The PDK used here is IHP SG13G2 with a modified .lib file: the timing, capacitance and power values were changed, while the .lef, .gds and wire RC files are unchanged. All results below are for the modified .lib, and differ from what the original PDK gives.

**config.mk**
```make
export PLATFORM = ihp-sg13g2
export DESIGN_NAME = instruction_loader
export DESIGN_NICKNAME = d
export VERILOG_FILES = /design/src/rtl/instruction_loader.sv
export SDC_FILE = /design/constraint.sdc
export NUM_CORES = 1
export LEC_CHECK = 0
export ABC_AREA = 1
export CAP_MARGIN = 20
export CORE_MARGIN = 20
export CORE_UTILIZATION = 62
export DETAILED_ROUTE_END_ITERATION = 10
export DONT_BUFFER_PORTS = 1
export GPL_TIMING_DRIVEN = 0
export LIB_FILES = /design/modified/sg13g2_stdcell_typ_1p20V_25C.lib
export MAX_ROUTING_LAYER = Metal4
export PLACE_DENSITY = 0.89
export SYNTH_ARGS = -nofsm -noshare
export SYNTH_HDL_FRONTEND = slang
export SYNTH_SLANG_ARGS = --single-unit
```
**constraint.sdc**
```tcl
create_clock -name clock -period 1.4 [get_ports clock]
set_clock_uncertainty 0.2 [all_clocks]
set_input_delay 0.14 -clock clock [delete_from_list [all_inputs] [get_ports clock]]
set_output_delay 0.14 -clock clock [all_outputs]
set_load 0.02 [all_outputs]
```
**src/rtl/instruction_loader.sv**
```systemverilog
// Byte-stream program loader: parses a 16-bit word count followed by MSB-first
// 32-bit words and writes each assembled word into the instruction RAM.
module instruction_loader #(
  parameter int unsigned MEM_DEPTH  = 31,
  parameter int unsigned ADDR_WIDTH = 10
) (
  input  logic                  clock,
  input  logic                  reset,
  input  logic                  start,
  input  logic [7:0]            byte_in,
  input  logic                  byte_valid,
  output logic                  byte_ready,
  output logic [31:0]           i_ram_input,
  output logic [ADDR_WIDTH-1:0] i_ram_writing_address,
  output logic                  flag_write_i_ram,
  output logic                  loading,
  output logic                  done,
  output logic                  error
);

  localparam int unsigned LEN_W  = 16;
  localparam int unsigned WORD_W = 32;
  localparam int unsigned ASM_W  = 24;
  localparam int unsigned BCNT_W = 2;

  typedef enum logic [2:0] {
    S_IDLE,
    S_LEN_HI,
    S_LEN_LO,
    S_DATA,
    S_WRITE,
    S_DONE,
    S_ERROR
  } state_t;

  state_t                  state_q, state_d;
  logic [LEN_W-1:0]        len_q, len_d;
  logic [LEN_W-1:0]        idx_q, idx_d;
  logic [BCNT_W-1:0]       bcnt_q, bcnt_d;
  logic [ASM_W-1:0]        asm_q, asm_d;
  logic [WORD_W-1:0]       ram_data_q, ram_data_d;
  logic [ADDR_WIDTH-1:0]   ram_addr_q, ram_addr_d;
  logic                    strobe_q, strobe_d;
  logic                    ready_q, ready_d;
  logic                    loading_q, loading_d;
  logic                    done_q, done_d;
  logic                    error_q, error_d;

  logic                    xfer;
  logic [LEN_W-1:0]        len_full;
  logic [LEN_W-1:0]        idx_next;

  assign xfer     = byte_valid && ready_q;
  assign len_full = {len_q[LEN_W-1:8], byte_in};
  assign idx_next = idx_q + LEN_W'(1);

  // State and datapath registers; reset wins over every other update.
  always_ff @(posedge clock) begin
    if (reset) begin
      state_q    <= S_IDLE;
      len_q      <= '0;
      idx_q      <= '0;
      bcnt_q     <= '0;
      asm_q      <= '0;
      ram_data_q <= '0;
      ram_addr_q <= '0;
      strobe_q   <= 1'b0;
      ready_q    <= 1'b0;
      loading_q  <= 1'b0;
      done_q     <= 1'b0;
      error_q    <= 1'b0;
    end else begin
      state_q    <= state_d;
      len_q      <= len_d;
      idx_q      <= idx_d;
      bcnt_q     <= bcnt_d;
      asm_q      <= asm_d;
      ram_data_q <= ram_data_d;
      ram_addr_q <= ram_addr_d;
      strobe_q   <= strobe_d;
      ready_q    <= ready_d;
      loading_q  <= loading_d;
      done_q     <= done_d;
      error_q    <= error_d;
    end
  end

  // Next-state logic; status outputs are decoded from the next state so they
  // are registered yet always agree with the current state.
  always_comb begin
    state_d    = state_q;
    len_d      = len_q;
    idx_d      = idx_q;
    bcnt_d     = bcnt_q;
    asm_d      = asm_q;
    ram_data_d = ram_data_q;
    ram_addr_d = ram_addr_q;
    strobe_d   = 1'b0;

    unique case (state_q)
      S_IDLE, S_DONE, S_ERROR: begin
        if (start) begin
          state_d = S_LEN_HI;
          idx_d   = '0;
          bcnt_d  = '0;
        end
      end
      S_LEN_HI: begin
        if (xfer) begin
          len_d   = {byte_in, 8'h00};
          state_d = S_LEN_LO;
        end
      end
      S_LEN_LO: begin
        if (xfer) begin
          len_d = len_full;
          if (len_full == '0) begin
            state_d = S_DONE;
          end else if (len_full > LEN_W'(MEM_DEPTH)) begin
            state_d = S_ERROR;
          end else begin
            state_d = S_DATA;
          end
        end
      end
      S_DATA: begin
        if (xfer) begin
          asm_d  = {asm_q[ASM_W-9:0], byte_in};
          bcnt_d = bcnt_q + BCNT_W'(1);
          if (bcnt_q == BCNT_W'(3)) begin
            state_d    = S_WRITE;
            strobe_d   = 1'b1;
            ram_data_d = {asm_q, byte_in};
            ram_addr_d = ADDR_WIDTH'(idx_q);
          end
        end
      end
      S_WRITE: begin
        idx_d   = idx_next;
        state_d = (idx_next == len_q) ? S_DONE : S_DATA;
      end
      default: begin
        state_d = S_IDLE;
      end
    endcase

    ready_d   = (state_d == S_LEN_HI) || (state_d == S_LEN_LO) || (state_d == S_DATA);
    loading_d = ready_d || (state_d == S_WRITE);
    done_d    = (state_d == S_DONE);
    error_d   = (state_d == S_ERROR);
  end

  assign byte_ready            = ready_q;
  assign i_ram_input           = ram_data_q;
  assign i_ram_writing_address = ram_addr_q;
  assign flag_write_i_ram      = strobe_q;
  assign loading               = loading_q;
  assign done                  = done_q;
  assign error                 = error_q;

endmodule

```
**ihp-sg13g2_excerpts/config.mk**
```make
# Some lines of ihp-sg13g2/config.mk
# The design's config.mk overrides what is set with ?=.
export DONT_USE_CELLS += \
sg13g2_lgcp_1 \
sg13g2_sighold \
sg13g2_slgcp_1 \
sg13g2_dfrbp_2
export IO_PLACER_V ?= Metal2
export IO_PLACER_H ?= Metal3
export CORE_MARGIN ?= 17.5
export PLACE_DENSITY ?= 0.65
export MIN_ROUTING_LAYER    ?= Metal2
export MAX_ROUTING_LAYER    ?= Metal5
```
**ihp-sg13g2_excerpts/tech.lef**
```lef
# Some lines of ihp-sg13g2/lef/sg13g2_tech.lef
LAYER Metal2
  TYPE ROUTING ;
  DIRECTION VERTICAL ;
  PITCH 0.48 ;
  WIDTH 0.20 ;
END Metal2
LAYER Metal3
  TYPE ROUTING ;
  DIRECTION HORIZONTAL ;
  PITCH 0.42 ;
  WIDTH 0.20 ;
END Metal3
LAYER Metal4
  TYPE ROUTING ;
  DIRECTION VERTICAL ;
  PITCH 0.48 ;
  WIDTH 0.20 ;
END Metal4
LAYER Metal5
  TYPE ROUTING ;
  DIRECTION HORIZONTAL ;
  PITCH 0.42 ;
  WIDTH 0.20 ;
END Metal5
# Some lines of ihp-sg13g2/lef/sg13g2_stdcell.lef
SITE CoreSite
  CLASS CORE ;
  SIZE 0.48 BY 3.78 ;
END CoreSite
```
**ihp-sg13g2_excerpts/setRC.tcl**
```tcl
# Some lines of ihp-sg13g2/setRC.tcl
# Resistance in kohm and capacitance in pF, per um of wire. Final timing uses extracted values instead.
set_layer_rc -layer Metal2 -resistance 2.53519E-03 -capacitance 1.69121E-04
set_layer_rc -layer Metal3 -resistance 1.54329E-03 -capacitance 1.82832E-04
set_layer_rc -layer Metal4 -resistance 6.31424E-04 -capacitance 1.66454E-04
set_layer_rc -layer Metal5 -resistance 6.84051E-04 -capacitance 8.57431E-05
set_wire_rc -signal -resistance 2.07259E-03 -capacitance 1.73072E-04
set_wire_rc -clock -resistance 2.48603E-03 -capacitance 1.44812E-04
```
**ihp-sg13g2_excerpts/modified/cells.lib**
```liberty
/* modified .lib (not the original values) */
/* Excerpt of the modified library that the flow read. Cells: for some kinds of gate, the type with
   the most total area after synthesis of the first run. It also covers part of the worst setup path
   after synthesis of the first run. Delay tables are given for some arcs of that path, cut to the
   rows and columns near its slews and loads. Further tables are examples, with their first few
   index points only. Other cells, attributes and tables are omitted. */
/* /design/modified/sg13g2_stdcell_typ_1p20V_25C.lib (modified) */
library (sg13g2_stdcell_typ_1p20V_25C) {
  delay_model : table_lookup;
  capacitive_load_unit (1,pf);
  leakage_power_unit : "1pW";
  time_unit : "1ns";
  voltage_unit : "1V";
  nom_voltage : 1.2;
  power_lut_template (POWER_7x7ds1) {
    variable_1 : input_transition_time;
    variable_2 : total_output_net_capacitance;
  }
  lu_table_template (TIMING_DELAY_7x7ds1) {
    variable_1 : input_net_transition;
    variable_2 : total_output_net_capacitance;
  }
  power_lut_template (passive_POWER_7x1ds1) {
    variable_1 : input_transition_time;
  }
  cell (sg13g2_a21oi_2) {
    area : 14.5152;
    pin (Y) {
      direction : "output";
      function : "!((A1*A2)+B1)";
      timing () {
        related_pin : "A1";
        timing_sense : negative_unate;
        timing_type : combinational;
        cell_fall (TIMING_DELAY_7x7ds1) {
          index_1 ("0.0186, 0.0966");
          index_2 ("0.001, 0.0468");
          values ( \
            "0.0202129, 0.0748322", \
            "0.0356854, 0.0983696" \
          );
        }
      }
    }
    pin (A1) {
      direction : "input";
      capacitance : 0.00441791;
    }
    pin (A2) {
      direction : "input";
      capacitance : 0.00462101;
    }
    pin (B1) {
      direction : "input";
      capacitance : 0.00428648;
    }
  }
  cell (sg13g2_a22oi_1) {
    area : 10.8486;
    cell_leakage_power : 197.188;
    pin (Y) {
      direction : "output";
      function : "!((A1*A2)+(B1*B2))";
    }
    pin (A1) {
      direction : "input";
      capacitance : 0.00235874;
    }
    pin (A2) {
      direction : "input";
      capacitance : 0.00235272;
    }
    pin (B1) {
      direction : "input";
      capacitance : 0.00230878;
    }
    pin (B2) {
      direction : "input";
      capacitance : 0.0022917;
    }
  }
  cell (sg13g2_and2_1) {
    area : 9.072;
    cell_leakage_power : 323.384;
    pin (X) {
      direction : "output";
      function : "(A*B)";
      timing () {
        related_pin : "A";
        timing_sense : positive_unate;
        timing_type : combinational;
        cell_rise (TIMING_DELAY_7x7ds1) {
          index_1 ("0.0186, 0.0966, 0.174");
          index_2 ("0.001, 0.0234, 0.039");
          values ( \
            "0.0351377, 0.0715935, 0.0947561", \
            "0.0521982, 0.0891699, 0.112292", \
            "0.0633938, 0.100803, 0.124045" \
          );
        }
      }
    }
    pin (A) {
      direction : "input";
      capacitance : 0.00213575;
    }
    pin (B) {
      direction : "input";
      capacitance : 0.00213034;
    }
  }
  cell (sg13g2_buf_1) {
    area : 7.2576;
    cell_leakage_power : 202.983;
    pin (X) {
      direction : "output";
      function : "A";
      timing () {
        related_pin : "A";
        timing_sense : positive_unate;
        timing_type : combinational;
        cell_rise (TIMING_DELAY_7x7ds1) {
          index_1 ("0.0186, 0.0966");
          index_2 ("0.001, 0.0234");
          values ( \
            "0.0492039, 0.114162", \
            "0.0821446, 0.147736" \
          );
        }
      }
    }
    pin (A) {
      direction : "input";
      capacitance : 0.00242183;
    }
  }
  cell (sg13g2_dfrbpq_1) {
    area : 48.9888;
    cell_leakage_power : 852.562;
    pin (Q) {
      direction : "output";
      function : "IQ";
      timing () {
        related_pin : "CLK";
        timing_sense : non_unate;
        timing_type : rising_edge;
        cell_rise (TIMING_DELAY_7x7ds1) {
          index_1 ("0.0186, 0.0966");
          index_2 ("0.001, 0.0234");
          values ( \
            "0.151623, 0.214909", \
            "0.188067, 0.251911" \
          );
        }
      }
    }
    pin (CLK) {
      direction : "input";
      capacitance : 0.00232653;
      internal_power () {
        rise_power (passive_POWER_7x1ds1) {
          index_1 ("0.0186, 0.0966, 0.174");
          values ( \
            "0.0127038, 0.0122596, 0.0122899" \
          );
        }
      }
    }
    pin (D) {
      direction : "input";
      capacitance : 0.00119248;
    }
    pin (RESET_B) {
      direction : "input";
      capacitance : 0.00427279;
    }
    ff (IQ,IQN) {
      clear : "RESET_B'";
      clocked_on : "CLK";
      next_state : "D";
    }
  }
  cell (sg13g2_inv_1) {
    area : 5.4432;
    cell_leakage_power : 80.6441;
    pin (Y) {
      direction : "output";
      function : "!(A)";
      timing () {
        related_pin : "A";
        timing_sense : negative_unate;
        timing_type : combinational;
        cell_fall (TIMING_DELAY_7x7ds1) {
          index_1 ("0.0186, 0.0966");
          index_2 ("0.001, 0.0234, 0.039");
          values ( \
            "0.0115326, 0.041846, 0.0618326", \
            "0.0230168, 0.068353, 0.0901796" \
          );
        }
      }
      internal_power () {
        related_pin : "A";
        rise_power (POWER_7x7ds1) {
          index_1 ("0.0186, 0.0966, 0.174");
          index_2 ("0.001, 0.0234");
          values ( \
            "0.00232311, 0.00298737", \
            "0.00232242, 0.0026176", \
            "0.00260314, 0.00253238" \
          );
        }
      }
    }
    pin (A) {
      direction : "input";
      capacitance : 0.00278143;
    }
  }
  cell (sg13g2_nand2_1) {
    area : 7.2576;
    cell_leakage_power : 108.057;
    pin (Y) {
      direction : "output";
      function : "!(A*B)";
    }
    pin (A) {
      direction : "input";
      capacitance : 0.0024819;
    }
    pin (B) {
      direction : "input";
      capacitance : 0.00256118;
    }
  }
  cell (sg13g2_nand2_2) {
    area : 10.8864;
    pin (Y) {
      direction : "output";
      function : "!(A*B)";
      timing () {
        related_pin : "A";
        timing_sense : negative_unate;
        timing_type : combinational;
        cell_fall (TIMING_DELAY_7x7ds1) {
          index_1 ("0.0186, 0.0966, 0.174, 0.3294");
          index_2 ("0.001, 0.0468");
          values ( \
            "0.0269262, 0.124632", \
            "0.0472043, 0.164788", \
            "0.0586456, 0.199668", \
            "0.0740454, 0.254544" \
          );
        }
      }
    }
    pin (A) {
      direction : "input";
      capacitance : 0.00480879;
    }
    pin (B) {
      direction : "input";
      capacitance : 0.00491329;
    }
  }
  cell (sg13g2_nor2_1) {
    area : 7.2576;
    cell_leakage_power : 175.798;
    pin (Y) {
      direction : "output";
      function : "!(A+B)";
      internal_power () {
        related_pin : "B";
        rise_power (POWER_7x7ds1) {
          index_1 ("0.0186, 0.0966, 0.174");
          index_2 ("0.001, 0.0234");
          values ( \
            "0.00395054, 0.00468944", \
            "0.003803, 0.00424148", \
            "0.00407553, 0.00420236" \
          );
        }
      }
    }
    pin (A) {
      direction : "input";
      capacitance : 0.00291905;
    }
    pin (B) {
      direction : "input";
      capacitance : 0.0028023;
    }
  }
  cell (sg13g2_nor3_1) {
    area : 9.072;
    pin (Y) {
      direction : "output";
      function : "!(A+B+C)";
      timing () {
        related_pin : "C";
        timing_sense : negative_unate;
        timing_type : combinational;
        cell_rise (TIMING_DELAY_7x7ds1) {
          index_1 ("0.0186, 0.0966, 0.174");
          index_2 ("0.001, 0.0234");
          values ( \
            "0.0302335, 0.140747", \
            "0.0439604, 0.156926", \
            "0.0530187, 0.173606" \
          );
        }
      }
    }
    pin (A) {
      direction : "input";
      capacitance : 0.00289054;
    }
    pin (B) {
      direction : "input";
      capacitance : 0.00290137;
    }
    pin (C) {
      direction : "input";
      capacitance : 0.00278281;
    }
  }
  cell (sg13g2_nor3_2) {
    area : 16.3296;
    pin (Y) {
      direction : "output";
      function : "!(A+B+C)";
      timing () {
        related_pin : "B";
        timing_sense : negative_unate;
        timing_type : combinational;
        cell_rise (TIMING_DELAY_7x7ds1) {
          index_1 ("0.0186, 0.0966");
          index_2 ("0.001, 0.0468");
          values ( \
            "0.0355836, 0.148167", \
            "0.049084, 0.164168" \
          );
        }
      }
    }
    pin (A) {
      direction : "input";
      capacitance : 0.0055293;
    }
    pin (B) {
      direction : "input";
      capacitance : 0.00552173;
    }
    pin (C) {
      direction : "input";
      capacitance : 0.00534898;
    }
  }
  cell (sg13g2_tiehi) {
    area : 7.2576;
    cell_leakage_power : 86.5185;
    pin (L_HI) {
      direction : "output";
      function : "1";
    }
  }
  cell (sg13g2_xnor2_1) {
    area : 14.5152;
    cell_leakage_power : 377.848;
    pin (Y) {
      direction : "output";
      function : "!(A^B)";
      timing () {
        related_pin : "A";
        timing_sense : non_unate;
        timing_type : combinational;
        cell_rise (TIMING_DELAY_7x7ds1) {
          index_1 ("0.0186, 0.0966");
          index_2 ("0.001, 0.0234");
          values ( \
            "0.0467806, 0.160317", \
            "0.0704665, 0.187981" \
          );
        }
      }
    }
    pin (A) {
      direction : "input";
      capacitance : 0.00556557;
    }
    pin (B) {
      direction : "input";
      capacitance : 0.00503743;
    }
  }
}
```
Results with the modified .lib:
---- Word-level counts from Yosys, hierarchy flattened ----
Index checks and enable logic that the tools add are counted.
word-level totals
  flip-flop bits (word level) ............. 108
operators by class
  bitwise logic cells ..................... 3
  $add $sub $neg .......................... 2
  magnitude comparators ................... 1
  reduce and logical (&&, ||, !) cells .... 17
  mux-type cells .......................... 18
  equal/unequal tests ..................... 18
operators with widths
  cell                                                                               count
  16-bit case mux with 2 select lines                                                2
  16-bit 2-to-1 mux                                                                  2
  3-bit 2-to-1 mux                                                                   8
  3-bit equality test (second input constant)                                        6
  16-bit by 1-bit adder with 16-bit output (second input constant)                   1
  16-bit equality test                                                               1
  16-bit by 5-bit greater-than comparator with 1-bit output (second input constant)  1
  16-bit logical NOT                                                                 1
  3-bit case mux with 5 select lines                                                 1
  3-bit by 2-bit equality test with 1-bit output (second input constant)             4
  3-bit AND reduction                                                                4
  8-bit 2-to-1 mux                                                                   1
  2-bit != test (second input constant)                                              4
  3-bit by 1-bit equality test with 1-bit output (second input constant)             2
  2-bit nonzero test                                                                 3
  3-bit OR reduction                                                                 2
  2-bit 2-to-1 mux                                                                   2
  2-bit case mux with 2 select lines                                                 1
  2-bit AND reduction                                                                2
  3-bit logical NOT                                                                  1
  1-bit logical OR                                                                   3
  1-bit inverter                                                                     3
  2-bit by 1-bit adder with 2-bit output (second input constant)                     1
  2-bit equality test (second input constant)                                        1
  2 further kinds                                                                    2

---- Logic depth before layout (Yosys ltp) ----
Gate-level depths: netlist of the first run.
  depth after elaboration ................. 9
  depth in mapped cells ................... 25
  depth with buffers taken out ............ 25

---- Worst setup path after synthesis of the first run ----
OpenSTA, ideal clock, no wires.
  path kind ............................... flip-flop to flip-flop
  start point ............................. reg idx_q[0]
  end point ............................... reg loading_q, in the netlist loading
  data arrival time ....................... 1,001 ps
  setup slack ............................. 90 ps
  stages on the path, launching flop included .. 20
  path buffers ............................ 0
  cells stage by stage .................... dfrbpq_1 > nand2_2 > nor4_2 > inv_2 > nor4_2 > nand2_2 > nor3_2 > inv_2 > nor3_2 > inv_2 > nor3_2 > nor2_1 > nor3_1 > nor2_2 > nor3_2 > a21oi_2 > a21oi_2 > inv_1 > a21oi_2 > inv_2
on the way
  cells in the longest elaborated chain, start to end .. 8
RTL lines
  item                                                                                                              RTL line  text
  start: declaration                                                                                                38        logic [LEN_W-1:0] idx_q, idx_d;
  start signal: assignment                                                                                          75        idx_q <= idx_d;
  16-bit by 1-bit adder with 16-bit output (*)                                                                      55        assign idx_next = idx_q + LEN_W'(1);
  16-bit equality test (*)                                                                                          140       state_d = (idx_next == len_q) ? S_DONE : S_DATA;
  3-bit 2-to-1 mux (*)                                                                                              140
  3-bit case mux with 5 select lines (*)                                                                            100       unique case (state_q)
  3-bit by 1-bit equality test with 1-bit output or 3-bit by 2-bit equality test with 1-bit output (tied branches)  147       ready_d = (state_d == S_LEN_HI) || (state_d == S_LEN_LO) || (state_d == S_DATA);
  1-bit logical OR (2 in a row)                                                                                     147
  1-bit logical OR (*)                                                                                              148       loading_d = ready_d || (state_d == S_WRITE);
  end signal: assignment                                                                                            82        loading_q <= loading_d;
  end: declaration                                                                                                  45        logic loading_q, loading_d;
Every way passes the cells marked *; elsewhere a longest branch is shown, timed or not.
A chain may end at the register's enable or synchronous reset.

---- Worst setup path after layout of the first run ----
Ends and elaborated chain as after synthesis.

---- Cells and area after synthesis of the first run, for the excerpt's cell types ----
instances and area
  library cell      count  area of all instances (µm²)
  dfrbpq_1          108    5,290.8
  nor2_1            204    1,480.6
  nor3_1            92     834.6
  inv_1             83     451.8
  a22oi_1           23     249.5
  buf_1             25     181.4
  nor3_2            9      147.0
  a21oi_2           4      58.1
  nand2_1           6      43.5
  and2_1            3      27.2
  nand2_2           2      21.8
  xnor2_1           1      14.5
  tiehi             1      7.3
  other types (10)  72     847.3
  total             633    9,655.4

---- Cell delays on the worst setup path before layout of the first run ----
OpenSTA, ideal clock, no wires.
start of the path
  path kind ............................... flip-flop to flip-flop
  clock arrival at the launching flip-flop .. 0.0000 ns
arc by arc
  library cell  arc     transitions  input transition (ns)  load (pF)  cell delay (ns)  arrival at the output (ns)
  dfrbpq_1      CLK->Q  rise->rise   0.0000                 0.0214     0.2006           0.2006
  nand2_2       A->Y    rise->fall   0.0928                 0.0078     0.0636           0.2642
  nor4_2        D->Y    fall->rise   0.0472                 0.0114     0.0738           0.3380
  inv_2         A->Y    rise->fall   0.0866                 0.0078     0.0255           0.3635
  nor4_2        D->Y    fall->rise   0.0173                 0.0158     0.0832           0.4467
  nand2_2       A->Y    rise->fall   0.1058                 0.0103     0.0731           0.5198
  nor3_2        C->Y    fall->rise   0.0556                 0.0113     0.0576           0.5774
  inv_2         A->Y    rise->fall   0.0610                 0.0103     0.0236           0.6010
  nor3_2        C->Y    fall->rise   0.0169                 0.0113     0.0509           0.6519
  inv_2         A->Y    rise->fall   0.0588                 0.0052     0.0188           0.6706
  nor3_2        C->Y    fall->rise   0.0123                 0.0113     0.0499           0.7206
  nor2_1        B->Y    rise->fall   0.0587                 0.0054     0.0251           0.7457
  nor3_1        C->Y    fall->rise   0.0189                 0.0055     0.0526           0.7983
  nor2_2        B->Y    rise->fall   0.0593                 0.0082     0.0232           0.8214
  nor3_2        B->Y    fall->rise   0.0175                 0.0044     0.0437           0.8651
  a21oi_2       A1->Y   rise->fall   0.0352                 0.0152     0.0409           0.9060
  a21oi_2       A1->Y   fall->rise   0.0370                 0.0057     0.0351           0.9411
  inv_1         A->Y    rise->fall   0.0281                 0.0045     0.0179           0.9590
  a21oi_2       A1->Y   fall->rise   0.0128                 0.0056     0.0305           0.9895
  inv_2         A->Y    rise->fall   0.0273                 0.0012     0.0113           1.0008
end of the path
  data arrival time ....................... 1.0008 ns
  data required time ...................... 1.0907 ns
  setup slack ............................. 0.0900 ns

Results with the modified .lib:
==> summary.txt, run 1 <==
Outcome
  • Status: complete, but fails checks
  • Failing checks: max-fanout violations, negative setup slack

Run
  • Max-Cap Viols: 0

Critical path
  • Crit-path slowest cell: dfrbpq_2
  • Buffers & Inverters on Critical Path: 8
  • R2R setup slack: -0.08 ns
  • Crit path required time: 1.45 ns
  • Startpoint types: flip-flop
  • Top delay family on crit path: simple AND/OR/NAND/NOR gates
  • Reg2reg end: loading
  • Crit path cell chain: buf_1, nor2_1, nor3_1, nor2_1, nor2_1, inv_1, nor2_1, nand2_1, nor3_2, inv_1, nor3_1, inv_1, nor3_1, inv_1, nor3_1, inv_1, nor3_2, inv_2, nor3_2, a21oi_2, nor2_2, nor2_2, a21oi_2, inv_2
  • CP dominant cell by count: inv_1
  • CP peak stage delay: 0.20 ns
  • Worst reg2reg startpoint: idx_q[0]
  • FF-to-FF path depth: 24
  • Crit path kind: flip-flop to flip-flop
  • Worst-path fanout max: 4
  • Worst Setup End Kind: flip-flop
  • CP arrival: 1.53 ns

Floorplanning
  • Chip width: 165 µm
  • Rows: 32
  • Die H: 165 µm
  • Core box area: 15000 µm²
  • Tap Count: 0
  • Initial cell density of the core: 64.2%
  • Die Footprint: 27200 µm²
  • IO Pins: 59

Clocking
  • # H-tree levels: 4
  • TritonCTS clock tree: built
  • CTS Buffer Depth: 2
  • Num CTS Buffers: 17
  • Clock latency on the worst-skew pair: 0.35 ns
  • Clock Tree Root: buf_4
  • Clock transition at path regs: 0.04 ns
  • CTS sink count: 108

Finish
  • Most common cell after layout, fill and taps aside: nor2_1
  • Antenna Cells: 0
  • Synthesis-to-finish area growth: 19.1%
  • Fin nets: 828
  • Util after Layout: 76.5%
  • Share of post-route cells with drive strength above 1: 9.90%
  • Post-route cell area: 11500 µm²
  • Most frequent cells in the layout: 201 x nor2_1, 108 x tiehi, 100 x dfrbpq_1

Timing
  • Post-layout min period: 1.48 ns
  • Unrepaired setup endpoints after global routing: yes
  • Max Fclk: 0.677 GHz
  • Setup violators final: 6
  • Final WS setup: -0.0773 ns
  • Slew @ Worst Pin: 0.225 ns
  • Final hold violation count: 0
  • Tcrit/Tclk final: 106%
  • Max-fanout violation count: 1
  • Fin. max-slew vios: 0
  • Final Hold Slack: 0.0510 ns
  • Slew HR: 91.0%

Pwr
  • Switching share of power: 13.4%
  • Int Pwr: 6.00 mW
  • Sequential share of power: 70.6%
  • Comb pwr share: 4.7%
  • Maximum vdd drop: 8.62 mV
  • Pwr Total: 6.93 mW
  • PwrDens: 602 nW/µm²
  • Clock power frac: 24.7%
  • P_sw: 0.925 mW
  • Leakage: 471 nW

Synthesis
  • Post-synthesis sequential area ratio: 54.8%
  • Yosys top cell area share: 54.8%
  • Yosys cell types: 23
  • Synth Cell Area: 9660 µm²
  • Largest area contributor in the netlist: dfrbpq_1
  • Post-Syn Instances: 633
  • Mapped Avg Cell Area: 15.3 µm²
  • Ys Warns: 1
  • Flops & latches, synth: 108
  • Dominant cells by area after synthesis: dfrbpq_1 55%, nor2_1 15%, nor3_1 8.6%

Detailed routing
  • Vias: 5016
  • DRT antenna net count: 0
  • Routed WL per cell: 25.8 µm
  • WL final: 21.1 mm
  • DRC: 0
  • Vias per Instance: 6.13
  • Pre-Repair DR Iteration Count: 5
  • Iteration-0 DRC Markers: 399

Worst hold path
  • WHS Endpoint: i_ram_input[24]
  • Worst Hold Path Cells: 2
  • Worst hold start: asm_q[16]
  • Min-Delay Path Class: flip-flop to flip-flop

GRT
  • Total congestion overflow: 0
  • Initial antenna violation count: 0
  • Vias in the first global route: 4586
  • Pin count of the biggest net entering global routing: 17
  • First-pass GRT wire length: 31.7 mm
  • Total track usage: 14.4%

Placed design
  • Post-place instance area: 10600 µm²
  • PortBufs: 0
  • DP HPWL: 15.6 mm
  • GP Congestion: 0.595
  • Placement Setup Slack: -0.507 ns
-- worst reg2reg max path: cells and delay by family, from the launching register on --
| family | cells | stage delay, ns |
|---|---|---|
| and+or+nand+nor | 14 | 0.59 |
| AOI/OAI and AO/OA | 2 | 0.10 |
| buffers and inverters | 8 | 0.28 |
| DFF | 1 | 0.20 |
-- per-stage QoR --
| stage | TNS [ns] | std cells |
|---|---|---|
| 2_1_floorplan | 0 | 740 |
| 3_3_place_gp | -0.991 | 740 |
| 3_5_place_dp | -13.09 | 769 |
| 4_1_cts | -0.258 | 811 |
| 5_1_grt | -0.825 | 818 |
| 6_report | -0.224 | 818 |
-- power groups by stage --
stage / registers (mW) / clock network, mW / logic [mW]
after global routing: 4.89 / 1.83 / 0.355
after global placement: 4.94 / 0 / 0.243
after detailed placement: 4.94 / 0 / 0.267
final: 4.89 / 1.71 / 0.325
after CTS: 4.89 / 1.72 / 0.306
after floorplan: 4.93 / 0 / 0.204
-- cells in the mapped netlist, drive strengths merged --
| master | instances |
|---|---|
| buf | 29 |
| nand2 | 8 |
| tiehi | 1 |
| nor2 | 213 |
| and2 | 3 |
| xnor2 | 1 |
| a221oi | 15 |
| dfrbpq | 108 |
| nor2b | 4 |
| a21oi | 28 |
| nor3 | 101 |
| nand3b | 1 |
| nor4 | 11 |
| a22oi | 23 |
| inv | 87 |
-- sequential cells by signal, indices dropped and copies added, names as in the netlist --
| register | flops |
|---|---|
| len_q | 16 |
| state_q | 3 |
| i_ram_writing_address | 10 |
| done | 1 |
| asm_q | 24 |
| byte_ready | 1 |
| i_ram_input | 32 |
| bcnt_q | 2 |
| flag_write_i_ram | 1 |
| error | 1 |
| idx_q | 16 |
| loading | 1 |
-- what timing repair did --
action / CTS / global route
hold buffers: 11 / 0
setup endpoints to repair: 66 / 32
endpoints found under the hold margin: 60 / 0
gates resized for setup: 18 / 17
pin swaps: 5 / 6
setup buffers: 10 / 7
gates cloned: 0 / 0
-- layout make-up --
| class | count | area (µm²) |
|---|---|---|
| sequential | 108 | 5310 |
| multi-input combinational | 408 | 3680 |
| fill | 590 | 3530 |
| tie | 108 | 784 |
| timing repair buffer | 57 | 579 |
| inverter | 87 | 488 |
| clock buffer | 21 | 421 |
| buffer | 29 | 249 |
-- metal layers --
layer   part of all wire (%)  routed length, µm  vias up  global-route usage, %
Metal4                   9.6               2040        0                 0.0847
Metal3                    41               8660      338                   15.0
Metal1                     -                  -     2417                      -
Metal2                    49              10400     2261                   28.0
Metal5                     0                  0        -                      -
-- worst max path at each step --
stage	startpoint	to	slack, ns	cells past startpoint
finish	idx_q[0]	loading	-0.08	24
CTS	idx_q[0]	loading	-0.09	19
detailed placement	byte_ready	i_ram_input[30]	-0.51	12
floorplan	idx_q[0]	loading	0.09	19
global route	idx_q[1]	loading	-0.16	19
global placement	idx_q[0]	loading	-0.07	19
-- cells by family (layout without fill, tap and decap cells) --
kind of cell | after synthesis | in the layout | synth area share, %
flip-flops | 108 | 108 | 54.8
AO/OA/AOI/OAI | 66 | 66 | 7.70
AND/OR/NAND/NOR | 341 | 341 | 29.9
buffers and inverters | 116 | 194 | 7.39
other | 1 | 108 | 0.0752
XOR/XNOR | 1 | 1 | 0.150
No activity file was read; power rests on OpenSTA's default activity.
==> run 2, diff against run 1 <==
- CORE_MARGIN: 20 -> unset
- SKIP_LAST_GASP: unset -> 1
Results with the modified .lib:
==> run 2 against run 1 <==
  * Cell count is 0.73% higher
  * Maximum frequency down 7.3%
  * Total power barely moved
  * Cell area grew 0.98%
  * Hold slack improved by 0.0013 ns
  * First-iteration DRC count is 20% lower
  * Utilization up 0.75 points
  * Via count rose by 0.34%
  * The run still ends with max-fanout violations, negative setup slack unresolved
  * Global-route usage grew 0.64 points
==> summary.txt, run 2 (synthesis gave the netlist of run 1 again) <==
Detailed routing
  • Pre-Repair DR Iteration Count: 4
  • Routed wl Metal3: 8.86 mm
  • Routed WL per cell: 26.1 µm
  • WL Metal2: 10.8 mm
  • DRT antenna net count: 0
  • DRC: 0
  • Vias per Instance: 6.11
  • WL final: 21.5 mm
  • Routed wl Metal4: 1.80 mm
  • Vias: 5033
  • Iteration-0 DRC Markers: 319

Timing
  • Max Fclk: 0.627 GHz
  • Slew @ Worst Pin: 0.242 ns
  • Final Hold Slack: 0.0523 ns
  • Unrepaired setup endpoints after global routing: yes
  • Final WS setup: -0.194 ns
  • Fin. max-slew vios: 0
  • Setup violators final: 7
  • Slew HR: 90.4%
  • Max-fanout violation count: 1
  • Final hold violation count: 0
  • Post-layout min period: 1.59 ns
  • Tcrit/Tclk final: 114%

Critical path
  • CP peak stage delay: 0.20 ns
  • Worst Setup End Kind: flip-flop
  • Startpoint types: flip-flop
  • Crit-path slowest cell: dfrbpq_2
  • Crit path cell chain: nand2_2, nor4_2, inv_2, nor4_2, nand2_2, buf_1, nor4_2, buf_1, nor3_1, nor2_2, nor3_2, inv_1, nor3_2, inv_1, nor3_2, a21oi_2, nor2_2, nor2_2, a21oi_2, inv_2
  • Crit path required time: 1.43 ns
  • CP arrival: 1.63 ns
  • Crit path kind: flip-flop to flip-flop
  • Worst-path fanout max: 4

Finish
  • Most frequent cells in the layout: 196 x nor2_1, 108 x tiehi, 100 x dfrbpq_1
  • Fin nets: 834
  • Footprint of the multi-input gates: 3740 µm²
  • Max FFs per register: 32
  • Synthesis-to-finish area growth: 20.3%
  • FF+latch area: 5310 µm²
  • Antenna Cells: 0
  • Fill cells: 581
  • Share of post-route cells with drive strength above 1: 10.9%
  • Most common cell after layout, fill and taps aside: nor2_1

GRT
  • Pin count of the biggest net entering global routing: 17
  • Vias in the first global route: 4743
  • Total congestion overflow: 0
  • Total track usage: 15.0%
  • Initial antenna violation count: 0
  • First-pass GRT wire length: 32.0 mm

Run
  • Max-Cap Viols: 0

Placed design
  • GP Congestion: 0.654
  • PortBufs: 0
  • Placement Setup Slack: -0.569 ns
  • DP HPWL: 15.1 mm

Clocking
  • CTS Buffer Depth: 2
  • Clock latency on the worst-skew pair: 0.34 ns
  • Clock transition at path regs: 0.04 ns
  • CTS sink count: 108
  • # H-tree levels: 4
  • TritonCTS clock tree: built
  • Num CTS Buffers: 17
  • Clock Tree Root: buf_4

Pwr
  • Maximum vdd drop: 13.2 mV
  • PwrDens: 597 nW/µm²
  • Leakage: 464 nW

Floorplanning
  • Core box area: 15000 µm²
  • Chip width: 160 µm
  • Die H: 160 µm
  • Rows: 32
  • Initial cell density of the core: 64.2%
  • Tap Count: 0
  • IO Pins: 59
  • Die Footprint: 25500 µm²

Outcome
  • Failing checks: max-fanout violations, negative setup slack
  • Status: complete, but fails checks

Worst hold path
  • Min-Delay Path Class: flip-flop to flip-flop
==> run 2: power by group <==
part | total (mW) | internal [mW] | switching, mW
Sequential | 4.89 | 4.86 | 0.0319
Clock | 1.70 | 1.01 | 0.691
Combinational | 0.336 | 0.131 | 0.206
==> run 2: through the flow <==
stage	utilization, %	power, mW	instance area (µm²)	setup TNS [ns]	instances
floorplan	-	5.14	10400	0	740
finish	77.2	6.93	11600	-1.01	824
global route	77.2	7.08	11600	-1.55	824
global placement	69.4	5.18	10400	-0.982	740
detailed placement	70.8	5.21	10600	-15.39	769
CTS	76.0	6.91	11400	-0.134	812
==> run 2: cell type report <==
type	instances	share of cell area, %
inverter	87	4.17
sequential	108	45.7
buffer	28	2.17
timing repair buffer	64	5.40
clock buffer	21	3.62
multi-input combinational	408	32.2
tie	108	6.75
==> run 2: worst paths after layout <==
path / start / end / slack [ns] / cells after the start
min reg2reg: asm_q[16] / i_ram_input[24] / 0.05 / 2
max: idx_q[0] / loading / -0.19 / 20
max reg2reg: idx_q[0] / loading / -0.19 / 20
min: asm_q[16] / i_ram_input[24] / 0.05 / 2
==> run 2: worst max-delay path, delay by kind of cell (launching register included) <==
family | cells | cell delay [ns]
compound gates | 2 | 0.11
buf+inv | 6 | 0.31
flops | 1 | 0.20
simple gates | 12 | 0.69
==> run 2: per-layer routing <==
| metal | share of wire, % | global-route usage (%) |
|---|---|---|
| Metal4 | 8.4 | 0.728 |
| Metal3 | 41 | 16.2 |
| Metal5 | 0 | - |
| Metal2 | 50 | 27.9 |
==> run 2: repair_timing <==
action | in CTS | in global routing
resized for setup | 24 | 20
endpoints found under the setup margin | 68 | 56
hold buffers | 11 | 0
setup buffers | 11 | 14
hold endpoints to repair | 58 | 0
pin swaps | 4 | 11
==> run 3, diff against run 2 <==
- ABC_AREA: 1 -> 0
Results with the modified .lib:
==> run 3 against run 2 <==
  * The flow still finishes with violations (max-fanout violations, negative setup slack)
  * Worst setup slack better by 0.13 ns
  * Combinational power is 23% lower
  * Synthesized cell count is 0.47% lower
  * Largest power group unchanged
  * Clock power hardly changed
  * Non-clock buffer count is 28 higher
  * Largest cell class unchanged
  * Via count is 4.9% higher
  * Clock-buffer cell count stayed put
==> summary.txt, run 3 <==
Synthesis
  • Synth Cell Area: 9960 µm²
  • Largest area contributor in the netlist: dfrbpq_1
  • Count leader, synth: nand2_1
  • Post-synth top cells: 149 x nand2_1, 108 x dfrbpq_1, 99 x a21oi_1
  • Prevailing post-synth register cell: dfrbpq_1
  • Yosys top cell area share: 53.1%
  • Ys Warns: 1
  • Mapped Avg Cell Area: 15.8 µm²
  • Dominant cells by area after synthesis: dfrbpq_1 53%, nand2_1 11%, a21oi_1 9.0%
  • Post-Syn Instances: 630
  • Flops & latches, synth: 108
  • Post-synthesis sequential area ratio: 53.1%
  • Yosys cell types: 32

Worst hold path
  • Worst Hold Path Cells: 4
  • WHS Endpoint: i_ram_input[27]
  • Worst hold start: reset
  • Min-Delay Path Class: input pin to flip-flop

Run
  • Max-Cap Viols: 0

Clocking
  • CTS Buffer Depth: 2
  • Clock transition at path regs: 0.03 ns
  • Num CTS Buffers: 17
  • # H-tree levels: 4
  • CTS sink count: 108
  • Clock latency on the worst-skew pair: 0.35 ns
  • Clock Tree Root: buf_4
  • TritonCTS clock tree: built

Detailed routing
  • Vias per Instance: 6.41
  • DRC: 0
  • WL final: 22.3 mm
  • Routed WL per cell: 27.1 µm
  • WL Metal2: 11.7 mm
  • DRT antenna net count: 0
  • Pre-Repair DR Iteration Count: 4
  • Vias: 5278
  • Iteration-0 DRC Markers: 514
  • Routed wl Metal3: 8.27 mm
  • Routed wl Metal4: 2.34 mm

Critical path
  • Crit path required time: 1.44 ns
  • Crit-path slowest cell: dfrbpq_2
  • CP arrival: 1.50 ns
  • Startpoint types: flip-flop
  • CP peak stage delay: 0.19 ns
  • Crit path cell chain: buf_8, nand4_1, buf_2, buf_1, or4_1, nand4_1, and3_1, and4_2, a221oi_1, or2_1
  • CP dominant cell by count: nand4_1
  • Crit path kind: flip-flop to flip-flop
  • Worst reg2reg startpoint: idx_q[1]
  • Reg2reg end: loading
  • R2R setup slack: -0.07 ns
  • FF-to-FF path depth: 10
  • Worst-path fanout max: 6
  • Worst Setup End Kind: flip-flop

Finish
  • Most frequent cells in the layout: 147 x nand2_1, 108 x tiehi, 99 x dfrbpq_1
  • Antenna Cells: 0
  • Util after Layout: 76.7%
  • Post-route cell area: 12100 µm²
  • Fin nets: 834
  • Most common cell after layout, fill and taps aside: nand2_1
  • Synthesis-to-finish area growth: 21.4%
  • Max FFs per register: 32
  • Share of post-route cells with drive strength above 1: 9.83%

Floorplanning
  • Rows: 33
  • Tap Count: 0
  • Die H: 162 µm
  • IO Pins: 59
  • Core box area: 15700 µm²
  • Die Footprint: 26200 µm²
  • Chip width: 162 µm
  • Initial cell density of the core: 63.2%

Placed design
  • Post-place instance area: 11000 µm²
  • GP Congestion: 0.582
  • Placement Setup Slack: -0.266 ns
  • DP HPWL: 15.8 mm
  • PortBufs: 0

Pwr
  • Leakage: 480 nW
  • Maximum vdd drop: 12.9 mV
  • PwrDens: 564 nW/µm²

Outcome
  • Status: complete, but fails checks
  • Failing checks: max-fanout violations, negative setup slack

GRT
  • Total congestion overflow: 0
  • Initial antenna violation count: 0
  • Total track usage: 16.2%
  • First-pass GRT wire length: 34.7 mm
  • Pin count of the biggest net entering global routing: 17
  • Vias in the first global route: 4980

Timing
  • Setup violators final: 5
  • Slew HR: 91.2%
  • Final hold violation count: 0
  • TNS Setup: -0.237 ns
  • Max Fclk: 0.682 GHz
  • Max-fanout violation count: 1
  • Tcrit/Tclk final: 105%
  • Post-layout min period: 1.47 ns
  • Unrepaired setup endpoints after global routing: yes
  • Fin. max-slew vios: 0
  • Slew @ Worst Pin: 0.221 ns
  • Final WS setup: -0.0666 ns
==> run 3: changes by cell type in the layout (fill, tap and decap cells not counted), moves of 28 or more <==
cell,before,now
o21ai_1,0,28
a21oi_1,23,98
nand2_1,5,147
nor3_1,84,12
inv_1,81,10
nor2_1,196,36
==> run 3: through the flow <==
| stage | power, mW | instances | hold slack [ns] |
|---|---|---|---|
| after floorplan | 5.02 | 737 | 0.0182 |
| after global placement | 5.06 | 737 | 0.0216 |
| after detailed placement | 5.09 | 772 | 0.0245 |
| after CTS | 6.81 | 814 | -0.228 |
| after global routing | 6.98 | 824 | 0.0621 |
| final | 6.82 | 824 | 0.0501 |
==> run 3: layout make-up <==
class                      instances  area (µm²)
inverter                          10        54.4
timing repair buffer              76         920
tie                              108         784
clock buffer                      21         421
fill                             634        3660
sequential                       108        5310
multi-input combinational        457        4140
buffer                            44         455
==> run 3: layer usage <==
metal	GRT usage [%]	share of wire [%]	vias up
Metal4	1.53	10	0
Metal3	14.8	37	370
Metal1	-	-	2512
Metal5	-	0	-
Metal2	32.7	53	2396
==> run 3: repair_timing <==
action	4_1_cts	5_1_grt
hold buffers	13	3
cloned	0	0
endpoints found under the setup margin	78	71
endpoints found under the hold margin	49	12
resized for setup	49	29
setup buffers	16	9
pin swaps	8	9
==> run 3: power by group <==
| part | internal, mW | switching (mW) |
|---|---|---|
| registers | 4.82 | 0.0161 |
| logic | 0.102 | 0.157 |
| clock network | 1.01 | 0.704 |
==> run 3: cell families (layout without fill, tap and decap cells) <==
group,Yosys count,count (layout),share of synthesized area [%]
AOI/OAI and AO/OA,147,147,14.0
muxes,4,4,0.729
and+or+nand+nor,292,292,24.4
xor gates and xnor gates,14,14,2.04
other,1,108,0.0729
DFF,108,108,53.1
buffers and inverters,64,151,5.69
==> run 3: worst max path at each step <==
stage	from	to	cells after the start
2_1_floorplan	idx_q[2]	loading	9
3_3_place_gp	idx_q[2]	loading	9
3_5_place_dp	state_q[0]	idx_q[14]	11
4_1_cts	state_q[0]	idx_q[14]	10
5_1_grt	idx_q[1]	state_q[1]	9
6_report	idx_q[1]	loading	10
==> run 3: worst max-delay path, delay by kind of cell, from the launching register on <==
kind	cells	cell delay, ns
and+or+nand+nor	6	0.60
buffers and inverters	3	0.30
DFF	1	0.19
AOI/OAI and AO/OA	1	0.05
